==> config.mk <==
export PLATFORM = ihp-sg13g2
export DESIGN_NAME = path_feed_ctrl
export DESIGN_NICKNAME = d
export VERILOG_FILES = /design/src/rtl/path_feed_ctrl.sv
export SDC_FILE = /design/constraint.sdc
export NUM_CORES = 1
export LEC_CHECK = 0
export ABC_AREA = 1
export BUFFER_PORTS_ARGS = -buffer_cell sg13g2_buf_4
export CAP_MARGIN = 10
export CORE_ASPECT_RATIO = 1.5
export CORE_MARGIN = 24
export CORE_UTILIZATION = 50
export CTS_CLUSTER_DIAMETER = 80
export DETAILED_ROUTE_END_ITERATION = 16
export GPL_ROUTABILITY_DRIVEN = 0
export PLACE_DENSITY = 0.71
export SETUP_SLACK_MARGIN = 0.2
export SLEW_MARGIN = 0
export SYNTH_ARGS = -nofsm -noshare
export SYNTH_HDL_FRONTEND = slang
export SYNTH_SLANG_ARGS = --single-unit
==> constraint.sdc <==
create_clock -name clk -period 1.1 [get_ports clk]
set_input_delay 0.22 -clock clk [delete_from_list [all_inputs] [get_ports clk]]
set_output_delay 0.22 -clock clk [all_outputs]
set_load 0.02 [all_outputs]
==> src/rtl/path_feed_ctrl.sv <==
// Path-memory sequencer: streams one day of samples per pass (first pass + replay) into the pricer.
// Optional back-pressure via `PATH_FEED_STALL_EN` (adds feed_ready and credit-throttled reads).
module path_feed_ctrl #(
  parameter int DATA_W        = 12,
  parameter int PATHS_PER_DAY = 256,
  parameter int NUM_DAYS      = 64,
  parameter int ADDR_W        = 14,
  localparam int DAY_W = (NUM_DAYS > 1) ? $clog2(NUM_DAYS) : 1,
  localparam int IDX_W = (PATHS_PER_DAY > 1) ? $clog2(PATHS_PER_DAY) : 1
) (
  input  logic              clk,
  input  logic              rst_n,
  input  logic              start,
  input  logic              resend,
  output logic              mem_rd_en,
  output logic [ADDR_W-1:0] mem_addr,
  input  logic [DATA_W-1:0] mem_rdata,
  output logic              feed_valid,
  output logic [DATA_W-1:0] feed_data,
  output logic              feed_first,
  output logic              feed_last,
  output logic              pass,
  output logic [DAY_W-1:0]  day,
  output logic              busy,
  output logic              done,
  output logic              err
`ifdef PATH_FEED_STALL_EN
  ,
  input  logic              feed_ready
`endif
);

  typedef enum logic [1:0] {S_IDLE, S_STREAM, S_DRAIN, S_WAIT_RS} state_t;

  typedef struct packed {
    logic [DATA_W-1:0] data;
    logic              first;
    logic              last;
  } entry_t;

  state_t            state_q, state_d;
  logic [IDX_W-1:0]  idx_q, idx_d;
  logic [DAY_W-1:0]  day_q, day_d;
  logic              pass_q, pass_d;
  logic              err_q, err_d;
  logic              done_q, done_d;
  logic              busy_q, busy_d;
  logic              rd_en_q, rd_en_d;
  logic [ADDR_W-1:0] addr_q, addr_d;
  logic              rd_first_q, rd_first_d;
  logic              rd_last_q, rd_last_d;
  logic              pend_q, pend_d;
  logic              pend_first_q, pend_first_d;
  logic              pend_last_q, pend_last_d;
  entry_t            e0_q, e0_d;
  entry_t            e1_q, e1_d;
  logic [1:0]        cnt_q, cnt_d;
  logic              valid_q, valid_d;

  logic              ready;
  logic              pop;
  logic              push;
  logic              permit;
  entry_t            new_e;
  logic [ADDR_W-1:0] base;

`ifdef PATH_FEED_STALL_EN
  logic [1:0] occ;
  assign ready = feed_ready;
`else
  assign ready = 1'b1;
`endif

  always_comb begin
    state_d      = state_q;
    idx_d        = idx_q;
    day_d        = day_q;
    pass_d       = pass_q;
    err_d        = err_q;
    done_d       = 1'b0;
    rd_en_d      = 1'b0;
    addr_d       = addr_q;
    rd_first_d   = 1'b0;
    rd_last_d    = 1'b0;
    e0_d         = e0_q;
    e1_d         = e1_q;
    cnt_d        = cnt_q;

    // Tags travel with each read so the flags line up with the returned data.
    pend_d       = rd_en_q;
    pend_first_d = rd_first_q;
    pend_last_d  = rd_last_q;

    pop   = valid_q & ready;
    push  = pend_q;
    new_e = '{data: mem_rdata, first: pend_first_q, last: pend_last_q};

    // Head slot e0 drives the outputs directly; an empty slot is kept at zero.
    if (pop && push) begin
      if (cnt_q == 2'd2) begin
        e0_d = e1_q;
        e1_d = new_e;
      end else begin
        e0_d = new_e;
      end
    end else if (pop) begin
      e0_d  = e1_q;
      e1_d  = '0;
      cnt_d = cnt_q - 2'd1;
    end else if (push) begin
      if (cnt_q == 2'd0) e0_d = new_e;
      else               e1_d = new_e;
      cnt_d = cnt_q + 2'd1;
    end

`ifdef PATH_FEED_STALL_EN
    // Reserve a slot for every read still in the memory pipeline before issuing another.
    occ    = cnt_d + {1'b0, rd_en_q};
    permit = (occ < 2'd2);
`else
    permit = 1'b1;
`endif

    base = ADDR_W'(day_q) * ADDR_W'(PATHS_PER_DAY);

    if (resend && (state_q != S_WAIT_RS)) err_d = 1'b1;

    unique case (state_q)
      S_IDLE: begin
        if (start) begin
          day_d   = '0;
          pass_d  = 1'b0;
          idx_d   = '0;
          err_d   = 1'b0;
          state_d = S_STREAM;
        end
      end
      S_STREAM: begin
        if (permit) begin
          rd_en_d    = 1'b1;
          addr_d     = base + ADDR_W'(idx_q);
          rd_first_d = (idx_q == '0);
          rd_last_d  = (idx_q == IDX_W'(PATHS_PER_DAY - 1));
          if (idx_q == IDX_W'(PATHS_PER_DAY - 1)) begin
            idx_d   = '0;
            state_d = S_DRAIN;
          end else begin
            idx_d = idx_q + IDX_W'(1);
          end
        end
      end
      S_DRAIN: begin
        if (pop && e0_q.last) state_d = S_WAIT_RS;
      end
      S_WAIT_RS: begin
        if (resend) begin
          idx_d = '0;
          if (!pass_q) begin
            pass_d  = 1'b1;
            state_d = S_STREAM;
          end else if (day_q != DAY_W'(NUM_DAYS - 1)) begin
            pass_d  = 1'b0;
            day_d   = day_q + DAY_W'(1);
            state_d = S_STREAM;
          end else begin
            done_d  = 1'b1;
            state_d = S_IDLE;
          end
        end
      end
      default: state_d = S_IDLE;
    endcase

    valid_d = (cnt_d != 2'd0);
    busy_d  = (state_d != S_IDLE);
  end

  always_ff @(posedge clk or negedge rst_n) begin
    if (!rst_n) begin
      state_q      <= S_IDLE;
      idx_q        <= '0;
      day_q        <= '0;
      pass_q       <= 1'b0;
      err_q        <= 1'b0;
      done_q       <= 1'b0;
      busy_q       <= 1'b0;
      rd_en_q      <= 1'b0;
      addr_q       <= '0;
      rd_first_q   <= 1'b0;
      rd_last_q    <= 1'b0;
      pend_q       <= 1'b0;
      pend_first_q <= 1'b0;
      pend_last_q  <= 1'b0;
      e0_q         <= '0;
      e1_q         <= '0;
      cnt_q        <= '0;
      valid_q      <= 1'b0;
    end else begin
      state_q      <= state_d;
      idx_q        <= idx_d;
      day_q        <= day_d;
      pass_q       <= pass_d;
      err_q        <= err_d;
      done_q       <= done_d;
      busy_q       <= busy_d;
      rd_en_q      <= rd_en_d;
      addr_q       <= addr_d;
      rd_first_q   <= rd_first_d;
      rd_last_q    <= rd_last_d;
      pend_q       <= pend_d;
      pend_first_q <= pend_first_d;
      pend_last_q  <= pend_last_d;
      e0_q         <= e0_d;
      e1_q         <= e1_d;
      cnt_q        <= cnt_d;
      valid_q      <= valid_d;
    end
  end

  assign mem_rd_en  = rd_en_q;
  assign mem_addr   = addr_q;
  assign feed_valid = valid_q;
  assign feed_data  = e0_q.data;
  assign feed_first = e0_q.first;
  assign feed_last  = e0_q.last;
  assign pass       = pass_q;
  assign day        = day_q;
  assign busy       = busy_q;
  assign done       = done_q;
  assign err        = err_q;

endmodule

# Yosys cells after proc, flatten, opt, wreduce, memory -nomap -nowiden
# Index checks and enable logic that the tools add are counted.
# word_totals
elab_cells,100
mem_bits_ro,0
ramBits,0
n_memories,0
in_bits,16
latchBits,0
output_inout_bits,40
reg_bits,71
# op_classes
n_shift,0
n_reduce_logical,17
mux,43
n_eq_ne,13
div,0
mul,0
n_addsub,5
bitwise,0
n_lt_le_gt_ge,0
# ops
operator,count
$mux 14,10
$mux 6,4
$mux 8,3
$pmux 8 s3,1
$mux 1,15
$add 14x8->14,1
$mux 2,7
$pmux 6 s2,1
$ne 2x2->1 const B,5
$reduce_and 3->1,3
$reduce_bool 3->1,3
$add 8x1->8 const B,1
$eq 8x8->1 const B,1
$logic_not 8->1,1
$pmux 2 s4,1
$add 6x1->6 const B,1
$eq 2x2->1 const B,3
$ne 6x6->1 const B,1
$reduce_bool 2->1,3
$reduce_and 5->1,1
$logic_not 2->1,2
$logic_and 1x1->1,3
$ne 3x3->1 const B,1
$add 2x1->2 const B,1
5 further kinds,5

# Logic depth before layout (Yosys ltp)
# Gate-level depths: netlist (run 1).
# depth
ltp_word,6
ltp_mapped,9
ltp_nobuf,9

# Least setup slack after synthesis (run 1)
# No wires, ideal clock.
# synth_timing
path_type,register -> register
start,reg day_q[0] (netlist: day[0])
end,reg day_q[0] (netlist: day[0])
arrival_time_ps,861
period_less_slack_ps,980
t_required_ps,981
setup_ps,119
path_stages_with_launch,8
slack_ps,120
path_buffers,0
path_cell_list,dfrbpq_1 -> nand2_2 -> nor3_2 -> nand3_1 -> nand2_2 -> nand2_2 -> nand2_1 -> nand2_1
# synth_via
elab_chain_len,5
elab_cells_between_ends,8
cone_classes,1 x add/sub; 2 x eq/ne; 4 x mux; 1 x reduce/logical
# synth_lines
element,line,rtl
"start, declared",43,"logic [DAY_W-1:0] day_q, day_d;"
"start signal, assigned",201,day_q <= day_d;
$add 6x1->6,163,day_d = day_q + DAY_W'(1);
$mux 6,161,end else if (day_q != DAY_W'(NUM_DAYS - 1)) begin
$mux 6,158,if (!pass_q) begin
$mux 6,156,if (resend) begin
$pmux 6 s2,128,unique case (state_q)
# Parallel ways exist; a longest one is shown, timed or not. The select of a mux whose other input is x is not followed.
# A chain may end at the register's enable or synchronous reset.

# Worst setup path in the final report (run 1)
# layout_timing
start,reg cnt_q[0]
end,reg e0_q (netlist bit feed_last)
# layout_via
elab_chain_len,3
elab_cells_between_ends,6
cone_classes,1 x eq/ne; 2 x mux; 3 x reduce/logical
# layout_lines
element,line,rtl
"start, declared",57,"logic [1:0] cnt_q, cnt_d;"
"start signal, assigned",215,cnt_q <= cnt_d;
$eq 2x2->1 / $logic_not 2->1 (equally long branches),"100, 111",
$mux 14 / $reduce_bool 3->1 (equally long branches),-,
$mux 14 / $reduce_and 2->1 (equally long branches),-,
"end signal, assigned",194,e0_q <= '0;
"end signal, assigned",213,e0_q <= e0_d;
"end, declared",55,"entry_t e0_q, e0_d;"
# Parallel ways exist; a longest one is shown, timed or not.

==> flow_summary_export.csv, run 1 <==
group,metric,value,unit
pwr,p_seq_share,46.9,%
global_routing,grt_pass1_vias,2649,
timing,slew_viol_final,0,
placement,dp_hpwl,8034,um
run_status,violations,"fanout limit",
routing,routedWlPerCell,23.51,um
die,num_rows,33,
routing,metal3WireLength,4448,um
min_path,holdPathEnd,"e1_q[4]$_DFFE_PN0P_",
routing,dr_total_vias,2821,
clock_network,h-tree-depth,4,
timing,maxSlewHeadroom,91.59,%
synthesis,synth_area_per_cell,17.19,um2
placement,dpl.cell_count,412,
finish,fillCellCount,445,
synthesis,syn_area,0.005672,mm2
setup_path,reg2reg_depth,7,
setup_path,r2r_setup_slack,0.09,ns
clock_network,clkTransAtPathRegs,0.03,ns
finish,area_growth,42.51,%
setup_path,crit_slowest_cell,"dfrbpq_2",
clock_network,cts_tree,"done",
global_routing,grt_pass1_wl,16910,um
timing,fmax,991.0,MHz
setup_path,crit_path_max_fanout,5,
die,die_h,178.4,um
setup_path,crit_buf_inv,3,
pwr,leakage,249.5,nW
setup_path,cpLargestDelayFamily,"simple AND/OR/NAND/NOR gates",
min_path,holdPathStages,3,
setup_path,start_kind,"flop",
pwr,power.total,11.07,mW
setup_path,r2r-start,"cnt_q[0]$_DFF_PN0_",
timing,fin_crit_sh,91.74,%
global_routing,grt_max_degree,17,
clock_network,holdBufCountCts,0,
finish,drive_gt1_share,36.07,%
pwr,internal_power,8.058,mW
timing,hold_viol,0,
synthesis,yosysWarnings,1,
die,start_util,52.34,%
synthesis,syn-instance-count,330,
flow_run,cap_violations,0,
clock_network,cts_buffers,17,
finish,register_area,0.003525,mm2
die,die_area,0.02408,mm2
pwr,peakVddDrop,0.01001,V
setup_path,crit_path_end_kind,"flop",
pwr,switching_share,27.20,%
timing,fanout_violations,1,
setup_path,regToRegEndpoint,"feed_last$_DFFE_PN0P_",
setup_path,path_class,"reg2reg",
finish,fin_cells,499,
routing,antenna_left,0,
finish,final_cell_mix,"buf_1 (64), o21ai_1 (55), buf_4 (51)",
placement,place_worst_setup_slack,0.02545,ns
die,core-area,0.01084,mm2
synthesis,ys_top_cells_by_area,"dfrbpq_1 (61%), o21ai_1 (8.8%), nand2_1 (4.5%)",
global_routing,grt_util_all_layers,6.401,%
die,io_pins,56,
synthesis,synth_top_area_share,61.32,%
setup_path,crit_chain,"nand3b_1, nand2_2, buf_1, buf_1, buf_2, o21ai_1, o21ai_1",
finish,fin_nets,502,
clock_network,cts_root_buf,"buf_4",
die,taps,0,
setup_path,crit_required,1.30,ns
finish,multiInputGateArea,0.002005,mm2
synthesis,synth_seq_cells,71,
synthesis,yosysTopAreaCell,"dfrbpq_1",
pwr,power.density,1369,mW/mm2
pwr,clkPwrFrac,17.2,%
routing,metal2_length,6732,um
pwr,combPwrFrac,35.9,%
placement,io_buffers,55,
timing,setup_viol,0,
finish,n_antenna_cell,0,
global_routing,overflow,0,
clock_network,cts_sinks,71,
timing,period_needed,1.009,ns
routing,drt-initial-drc-count,244,
pwr,p_sw,3.010,mW
die,die_w,135.0,um
synthesis,yosysSeqAreaShare,61.32,%
routing,vias_per_cell,5.653,
min_path,worstHoldStart,"mem_rdata[2]",
timing,finalSetupTns,0,ns
routing,drc,0,
clock_network,clockBufferDepth,2,
routing,drt_first_pass_iters,4,
finish,mostFrequentLayoutCell,"buf_1",
global_routing,antenna_found_initial,0,
timing,finClkSkew,0.004045,ns
setup_path,worst_ep_arrival_time,1.21,ns
synthesis,syn_nets,346,
synthesis,synth_cell_type_count,25,
routing,top_layer,"Metal4",
routing,wl,11730,um
timing,rsz0062_at_grt,"yes",
setup_path,critPathMaxStageDelay,0.20,ns
clock_network,clk_latency,0.34,ns
min_path,hold_path.class,"in2reg",
routing,metal4_length,549,um
timing,worst_pin_slew,0.2109,ns
timing,setup_ws,0.09087,ns
run_status,outcome,"finished, violations left",
## stage by stage
stage | hold WS, ns | instance area (um2) | util [%]
after floorplan | 0.1836 | 5690 | -
after global placement | 0.1844 | 6688 | 61.71
after detailed placement | 0.1855 | 6695 | 61.78
after CTS | 0.04303 | 7524 | 69.43
after global routing | 0.03666 | 8083 | 74.59
final | 0.05735 | 8083 | 74.59
## final cells by class
type | instances | share of cell area (%)
inverter | 40 | 3.075
sequential | 71 | 43.61
clock buffer | 23 | 5.387
timing repair buffer | 147 | 22.51
multi-input combinational | 209 | 24.80
clock inverter | 9 | 0.6061
## how the worst max path moves through the flow
stage / startpoint / to / slack, ns / depth (start not counted)
2_1_floorplan: day[0]$_DFFE_PN0P_ / day[4]$_DFFE_PN0P_ / 0.19 / 7
3_3_place_gp: resend / idx_q[4]$_DFFE_PN0P_ / 0.03 / 9
3_5_place_dp: resend / idx_q[4]$_DFFE_PN0P_ / 0.03 / 9
4_1_cts: day[0]$_DFFE_PN0P_ / day[2]$_DFFE_PN0P_ / 0.12 / 7
5_1_grt: day[0]$_DFFE_PN0P_ / pass$_DFFE_PN0P_ / 0.02 / 7
6_report: cnt_q[0]$_DFF_PN0_ / feed_last$_DFFE_PN0P_ / 0.09 / 7
## synthesized netlist by cell type
cell      count
dfrbpq_1     71
o21ai_1      55
inv_1        37
nand2_1      35
nor2_1       31
nand3_1      26
nand2b_1     17
nor3_1       10
a21oi_1       8
nand2_2       8
buf_1         5
mux2_1        5
nor2b_1       4
buf_2         3
a21o_1        2
buf_4         2
inv_2         2
xnor2_1       2
a22oi_1       1
and2_1        1
and3_1        1
inv_4         1
nand3b_1      1
nor2b_2       1
nor3_2        1
## power groups by stage
stage,Clock (mW),Combinational [mW],Sequential [mW]
after floorplan,0,1.56,5.30
after global placement,0,2.77,5.10
after detailed placement,0,2.83,5.12
after CTS,1.94,3.34,5.12
after global routing,2.06,4.32,5.26
final,1.90,3.98,5.19
## cell families after synthesis
| logic type | after synthesis | share of synthesized area, % |
|---|---|---|
| XOR/XNOR | 2 | 0.5118 |
| multiplexers | 5 | 1.599 |
| AND/OR/NAND/NOR | 136 | 20.22 |
| AO/OA/AOI/OAI | 66 | 10.72 |
| buffers and inverters | 50 | 5.630 |
| flip-flops | 71 | 61.32 |
## worst min-delay path, cell delays in order
cell and delay (ns):
buf_4 0.06, nand3_1 0.04, o21ai_1 0.04
## repair_timing
| item | 4_1_cts | 5_1_grt |
|---|---|---|
| gates resized for setup | 39 | 70 |
| setup buffers | 24 | 31 |
| setup endpoints to repair | 50 | 71 |
| gates cloned | 0 | 0 |
| pin swaps | 9 | 20 |
## per-layer routing
metal | vias up | track usage [%]
Metal2 | 1267 | 17.60
Metal5 | - | 0
Metal1 | 1467 | -
Metal4 | 0 | 0.05765
Metal3 | 87 | 8.946
## state kept, by name, summed over array words and instances, names as in the netlist, 2 cells and up
signal,count
e1_q,14
mem_addr,14
feed_data,12
idx_q,8
day,6
cnt_q,2
state_q,2
Power figures use the tool's default switching activity.
==> inputs of run 2 (changes only) <==
Settings changed: CORE_ASPECT_RATIO 1.5 to 1.2.
==> flow_summary_export.csv, run 2 (synthesis gave the netlist of run 1 again) <==
group,metric,value,unit
timing,period_needed,0.9802,ns
routing,dr_total_vias,2653,
die,start_util,51.58,%
die,io_pins,56,
global_routing,grt_pass1_vias,2637,
routing,wl,10520,um
timing,rsz0062_at_grt,"yes",
finish,fin_nets,477,
finish,mostFrequentLayoutCell,"o21ai_1",
timing,fin_crit_sh,89.11,%
setup_path,crit_path_end_kind,"flop",
global_routing,antenna_found_initial,0,
setup_path,path_class,"reg2reg",
global_routing,grt_pass1_wl,16290,um
clock_network,cts_sinks,71,
placement,io_buffers,55,
routing,vias_per_cell,5.597,
timing,setup_viol,0,
timing,hold_viol,0,
timing,finClkSkew,0.005862,ns
setup_path,crit_path_max_fanout,5,
clock_network,clkTransAtPathRegs,0.03,ns
timing,finalSetupTns,0,ns
placement,dp_hpwl,7517,um
pwr,peakVddDrop,0.01683,V
routing,drc,0,
routing,metal4_length,330,um
clock_network,cts_tree,"done",
clock_network,cts_buffers,17,
min_path,hold_path.class,"in2reg",
run_status,outcome,"finished, violations left",
routing,metal3WireLength,4317,um
finish,fillCellCount,485,
run_status,violations,"fanout limit",
flow_run,cap_violations,0,
timing,fmax,1020,MHz
placement,dpl.cell_count,404,
timing,worst_pin_slew,0.2301,ns
die,die_area,0.02391,mm2
die,num_rows,30,
routing,routedWlPerCell,22.20,um
routing,drt_first_pass_iters,4,
global_routing,overflow,0,
clock_network,clk_latency,0.33,ns
timing,slew_viol_final,0,
clock_network,h-tree-depth,4,
clock_network,holdBufCountCts,0,
die,taps,0,
finish,final_cell_mix,"o21ai_1 (55), buf_1 (47), inv_1 (44), dfrbpq_1 (44), buf_4 (43)",
die,core-area,0.01100,mm2
routing,antenna_left,0,
clock_network,clockBufferDepth,2,
timing,fanout_violations,1,
setup_path,start_kind,"flop",
clock_network,cts_root_buf,"buf_4",
routing,drt-initial-drc-count,192,
finish,area_growth,37.65,%
setup_path,worst_ep_arrival_time,1.19,ns
timing,maxSlewHeadroom,90.82,%
finish,n_antenna_cell,0,
die,die_h,164.7,um
setup_path,crit_required,1.31,ns
finish,drive_gt1_share,32.28,%
finish,fin_cells,474,
global_routing,grt_util_all_layers,6.159,%
global_routing,grt_max_degree,17,
die,die_w,145.2,um
pwr,power.density,1357,mW/mm2
pwr,leakage,269.2,nW
routing,metal2_length,5873,um
-- run 2: cell count changes in the layout (fill, tap and decap cells not counted), moves of 8 or more --
| cell | before | now |
|---|---|---|
| nor2_1 | 17 | 28 |
| nor2_2 | 14 | 3 |
| buf_1 | 64 | 47 |
| buf_4 | 51 | 43 |
-- run 2: timing repair --
action / CTS / global route
setup endpoints to repair: 47 / 76
gates cloned: 0 / 0
gates resized for setup: 22 / 60
endpoints found under the hold margin: 0 / 0
pin swaps: 6 / 16
setup buffers: 13 / 25
-- run 2: worst paths after layout --
check	slack (ns)	startpoint	end	cells past startpoint
setup / recovery	0.12	state_q[1]$_DFF_PN0_	day[2]$_DFFE_PN0P_	9
min in group asynchronous	0.10	rst_n	day[2]$_DFFE_PN0P_	1
hold reg to reg	0.19	pend_last_d$_DFF_PN0_	pend_last_q$_DFF_PN0_	0
max in group asynchronous	0.63	rst_n	cnt_q[1]$_DFF_PN0_	3
setup reg to reg	0.12	state_q[1]$_DFF_PN0_	day[2]$_DFFE_PN0P_	9
hold / removal	0.06	mem_rdata[1]	e1_q[3]$_DFFE_PN0P_	3
-- run 2: power breakdown --
part | total (mW) | switching, mW | internal [mW]
clock network | 1.89 | 0.714 | 1.18
registers | 5.17 | 0.353 | 4.82
logic | 3.53 | 1.71 | 1.82
total | 10.6 | 2.78 | 7.82
-- run 2: layer usage --
layer,vias to the layer above,global-route usage (%),part of all wire (%)
Metal5,-,0,0
Metal2,1191,16.64,56
Metal1,1413,-,-
Metal4,0,0,3.1
Metal3,49,9.022,41
-- run 2: area by class of cell --
type / count / area, um2 / share of cell area [%]
sequential: 71 / 3527 / 45.18
multi-input combinational: 209 / 1923 / 24.63
timing repair buffer: 122 / 1638 / 20.99
clock buffer: 23 / 435.5 / 5.578
inverter: 40 / 234.1 / 2.998
clock inverter: 9 / 48.99 / 0.6275
-- run 2: metrics by stage --
stage                     util, %  area (um2)  worst slack, ns  power, mW  hold slack (ns)
after global placement      60.25        6624          0.08076      7.844           0.1855
after detailed placement    60.25        6624          0.03856      7.904           0.1845
after global routing        71.01        7807          0.05543      11.18          0.02798
final                       71.01        7807           0.1198      10.59          0.06486
after floorplan                 -        5690           0.1872      6.861           0.1836
after CTS                   66.49        7310           0.1388      10.04          0.04627
-- run 2: worst max-delay path, cell delays in order, from the launching register on --
cell and delay [ns]:
dfrbpq_2 0.21, inv_4 0.03, nand2_2 0.05, nand2_2 0.05, nand3_1 0.13, nor2b_2 0.09, nand2_2 0.10, buf_8 0.10
nand3_1 0.04, nand2_1 0.07
==> inputs of run 3 (changes only) <==
Settings changed: ABC_AREA 1 to 0.
==> flow_summary_export.csv, run 3 <==
group,metric,value,unit
global_routing,antenna_found_initial,0,
routing,dr_total_vias,2600,
flow_run,cap_violations,0,
setup_path,crit_path_end_kind,"flop",
pwr,peakVddDrop,0.01287,V
routing,drt-initial-drc-count,167,
synthesis,syn_nets,302,
setup_path,regToRegEndpoint,"idx_q[7]$_DFFE_PN0P_",
min_path,holdPathStages,3,
synthesis,synth_cell_type_count,29,
finish,final_area,0.008372,mm2
synthesis,synth.most_common_cell,"dfrbpq_1",
timing,setup_viol,0,
routing,drt_first_pass_iters,4,
timing,hold_viol,0,
routing,antenna_left,0,
die,core-area,0.01116,mm2
global_routing,grt_max_degree,17,
setup_path,crit_chain,"and4_1, nand3_1, buf_1, a21o_1, a21o_1",
clock_network,cts_root_buf,"buf_4",
synthesis,syn_area,0.005853,mm2
synthesis,syn-instance-count,286,
placement,place_worst_setup_slack,0.08286,ns
finish,fin_nets,454,
run_status,violations,"fanout limit",
setup_path,r2r_setup_slack,0.11,ns
synthesis,synthTopCellsByCount,"dfrbpq_1 (71), mux2_1 (39), o21ai_1 (39), nand2_1 (26), nand3_1 (18)",
finish,mostFrequentLayoutCell,"buf_1",
setup_path,critPathMaxStageDelay,0.20,ns
synthesis,yosysTopAreaCell,"dfrbpq_1",
clock_network,cts_buffers,17,
timing,hold_ws,0.06694,ns
synthesis,synth_top_area_share,59.42,%
pwr,leakage,264.0,nW
setup_path,worst_ep_arrival_time,1.21,ns
finish,drive_gt1_share,38.67,%
die,taps,0,
synthesis,synth_seq_cells,71,
timing,rsz0062_at_grt,"yes",
die,start_util,52.46,%
clock_network,clkTransAtPathRegs,0.03,ns
placement,io_buffers,55,
synthesis,ys_top_cells_by_area,"dfrbpq_1 (59%), mux2_1 (12%), o21ai_1 (6.0%)",
routing,drc,0,
global_routing,grt_pass1_vias,2543,
placement,dpl.cell_count,368,
timing,finalSetupTns,0,ns
min_path,worstHoldStart,"mem_rdata[6]",
placement,dp_hpwl,7762,um
timing,setup_ws,0.1142,ns
setup_path,crit_required,1.32,ns
finish,fin_cells,450,
setup_path,crit_slowest_cell,"dfrbpq_2",
clock_network,cts_sinks,71,
setup_path,start_kind,"flop",
timing,finClkSkew,0.002838,ns
clock_network,holdBufCountCts,0,
clock_network,clk_latency,0.34,ns
die,num_rows,30,
synthesis,yosysWarnings,1,
setup_path,worst_path_most_repeated_cell,"a21o_1",
die,die_h,166.5,um
setup_path,r2r-start,"idx_q[3]$_DFFE_PN0P_",
synthesis,synth_area_per_cell,20.47,um2
setup_path,reg2reg_depth,5,
timing,fanout_violations,1,
clock_network,clockBufferDepth,2,
pwr,power.total,5.429,mW
die,die_w,146.8,um
run_status,outcome,"finished, violations left",
timing,fin_crit_sh,89.62,%
finish,area_growth,43.03,%
finish,fin_util,75.02,%
pwr,power.density,648.5,mW/mm2
global_routing,grt_util_all_layers,6.265,%
timing,period_needed,0.9858,ns
routing,routedWlPerCell,25.30,um
min_path,hold_path.class,"in2reg",
finish,final_cell_mix,"buf_1 (59), buf_8 (55), dfrbpq_2 (40)",
synthesis,yosysSeqAreaShare,59.42,%
timing,maxSlewHeadroom,90.93,%
timing,slew_viol_final,0,
global_routing,overflow,0,
die,die_area,0.02444,mm2
setup_path,crit_path_max_fanout,4,
min_path,holdPathEnd,"e1_q[8]$_DFFE_PN0P_",
finish,n_antenna_cell,0,
clock_network,cts_tree,"done",
setup_path,path_class,"reg2reg",
routing,wl,11380,um
placement,dpl_cell_area,0.006858,mm2
clock_network,h-tree-depth,4,
routing,vias_per_cell,5.778,
die,io_pins,56,
timing,fmax,1014,MHz
global_routing,grt_pass1_wl,16980,um
synthesis,synth_flop_cell,"dfrbpq_1",
timing,worst_pin_slew,0.2275,ns
[run 3: cell types whose count changed after synthesis, sizes merged, moves of 7 or more]
cell    delta
nor2      -19
nor3       -7
nand2b    -13
mux2      +35
o21ai     -16
inv       -30
nand3      -8
nand2     -17
[run 3: critical path, delay by kind of cell, from the launching register on]
family	cells	cell delay, ns
AND/OR/NAND/NOR	2	0.35
flip-flops	1	0.20
buffers and inverters	1	0.11
AO/OA/AOI/OAI	2	0.21
[run 3: how the worst max path moves through the flow]
stage	cells after the start	slack, ns	end	startpoint
5_1_grt	5	0.07	idx_q[7]$_DFFE_PN0P_	idx_q[2]$_DFFE_PN0P_
2_1_floorplan	6	0.11	feed_data[0]$_DFFE_PN0P_	cnt_q[1]$_DFF_PN0_
3_3_place_gp	6	0.10	feed_data[10]$_DFFE_PN0P_	cnt_q[1]$_DFF_PN0_
3_5_place_dp	6	0.08	feed_data[1]$_DFFE_PN0P_	cnt_q[1]$_DFF_PN0_
4_1_cts	6	0.13	feed_data[1]$_DFFE_PN0P_	cnt_q[1]$_DFF_PN0_
6_report	5	0.11	idx_q[7]$_DFFE_PN0P_	idx_q[3]$_DFFE_PN0P_
[run 3: cell families after synthesis]
group | after synthesis | synth area share, %
AO/OA/AOI/OAI | 55 | 9.051
XOR/XNOR | 4 | 0.9919
buffers and inverters | 25 | 4.464
flip-flops | 71 | 59.42
multiplexers | 40 | 12.43
AND/OR/NAND/NOR | 91 | 13.64
[run 3: area by class of cell]
type / count / area, um2
sequential: 71 / 3551
fill: 430 / 2787
multi-input combinational: 190 / 2205
timing repair buffer: 148 / 2079
clock buffer: 22 / 428.2
inverter: 10 / 59.88
clock inverter: 9 / 48.99
[run 3: what timing repair did]
action / 4_1_cts / 5_1_grt
setup buffers: 24 / 27
gates resized for setup: 37 / 73
endpoints found under the setup margin: 57 / 90
pin swaps: 9 / 30
[run 3: routing by layer]
| metal | global-route usage [%] | vias up | routed length (um) | part of all wire (%) |
|---|---|---|---|---|
| Metal1 | - | 1387 | - | - |
| Metal2 | 16.80 | 1172 | 6599 | 58 |
| Metal4 | 0 | 0 | 216 | 1.9 |
| Metal3 | 9.114 | 41 | 4566 | 40 |
| Metal5 | 0 | - | 0 | 0 |
[run 3: power by group]
part	internal, mW	switching [mW]
clock	1.17	0.728
combinational	0.0671	0.0692
sequential	3.39	0.00463
total	4.63	0.802
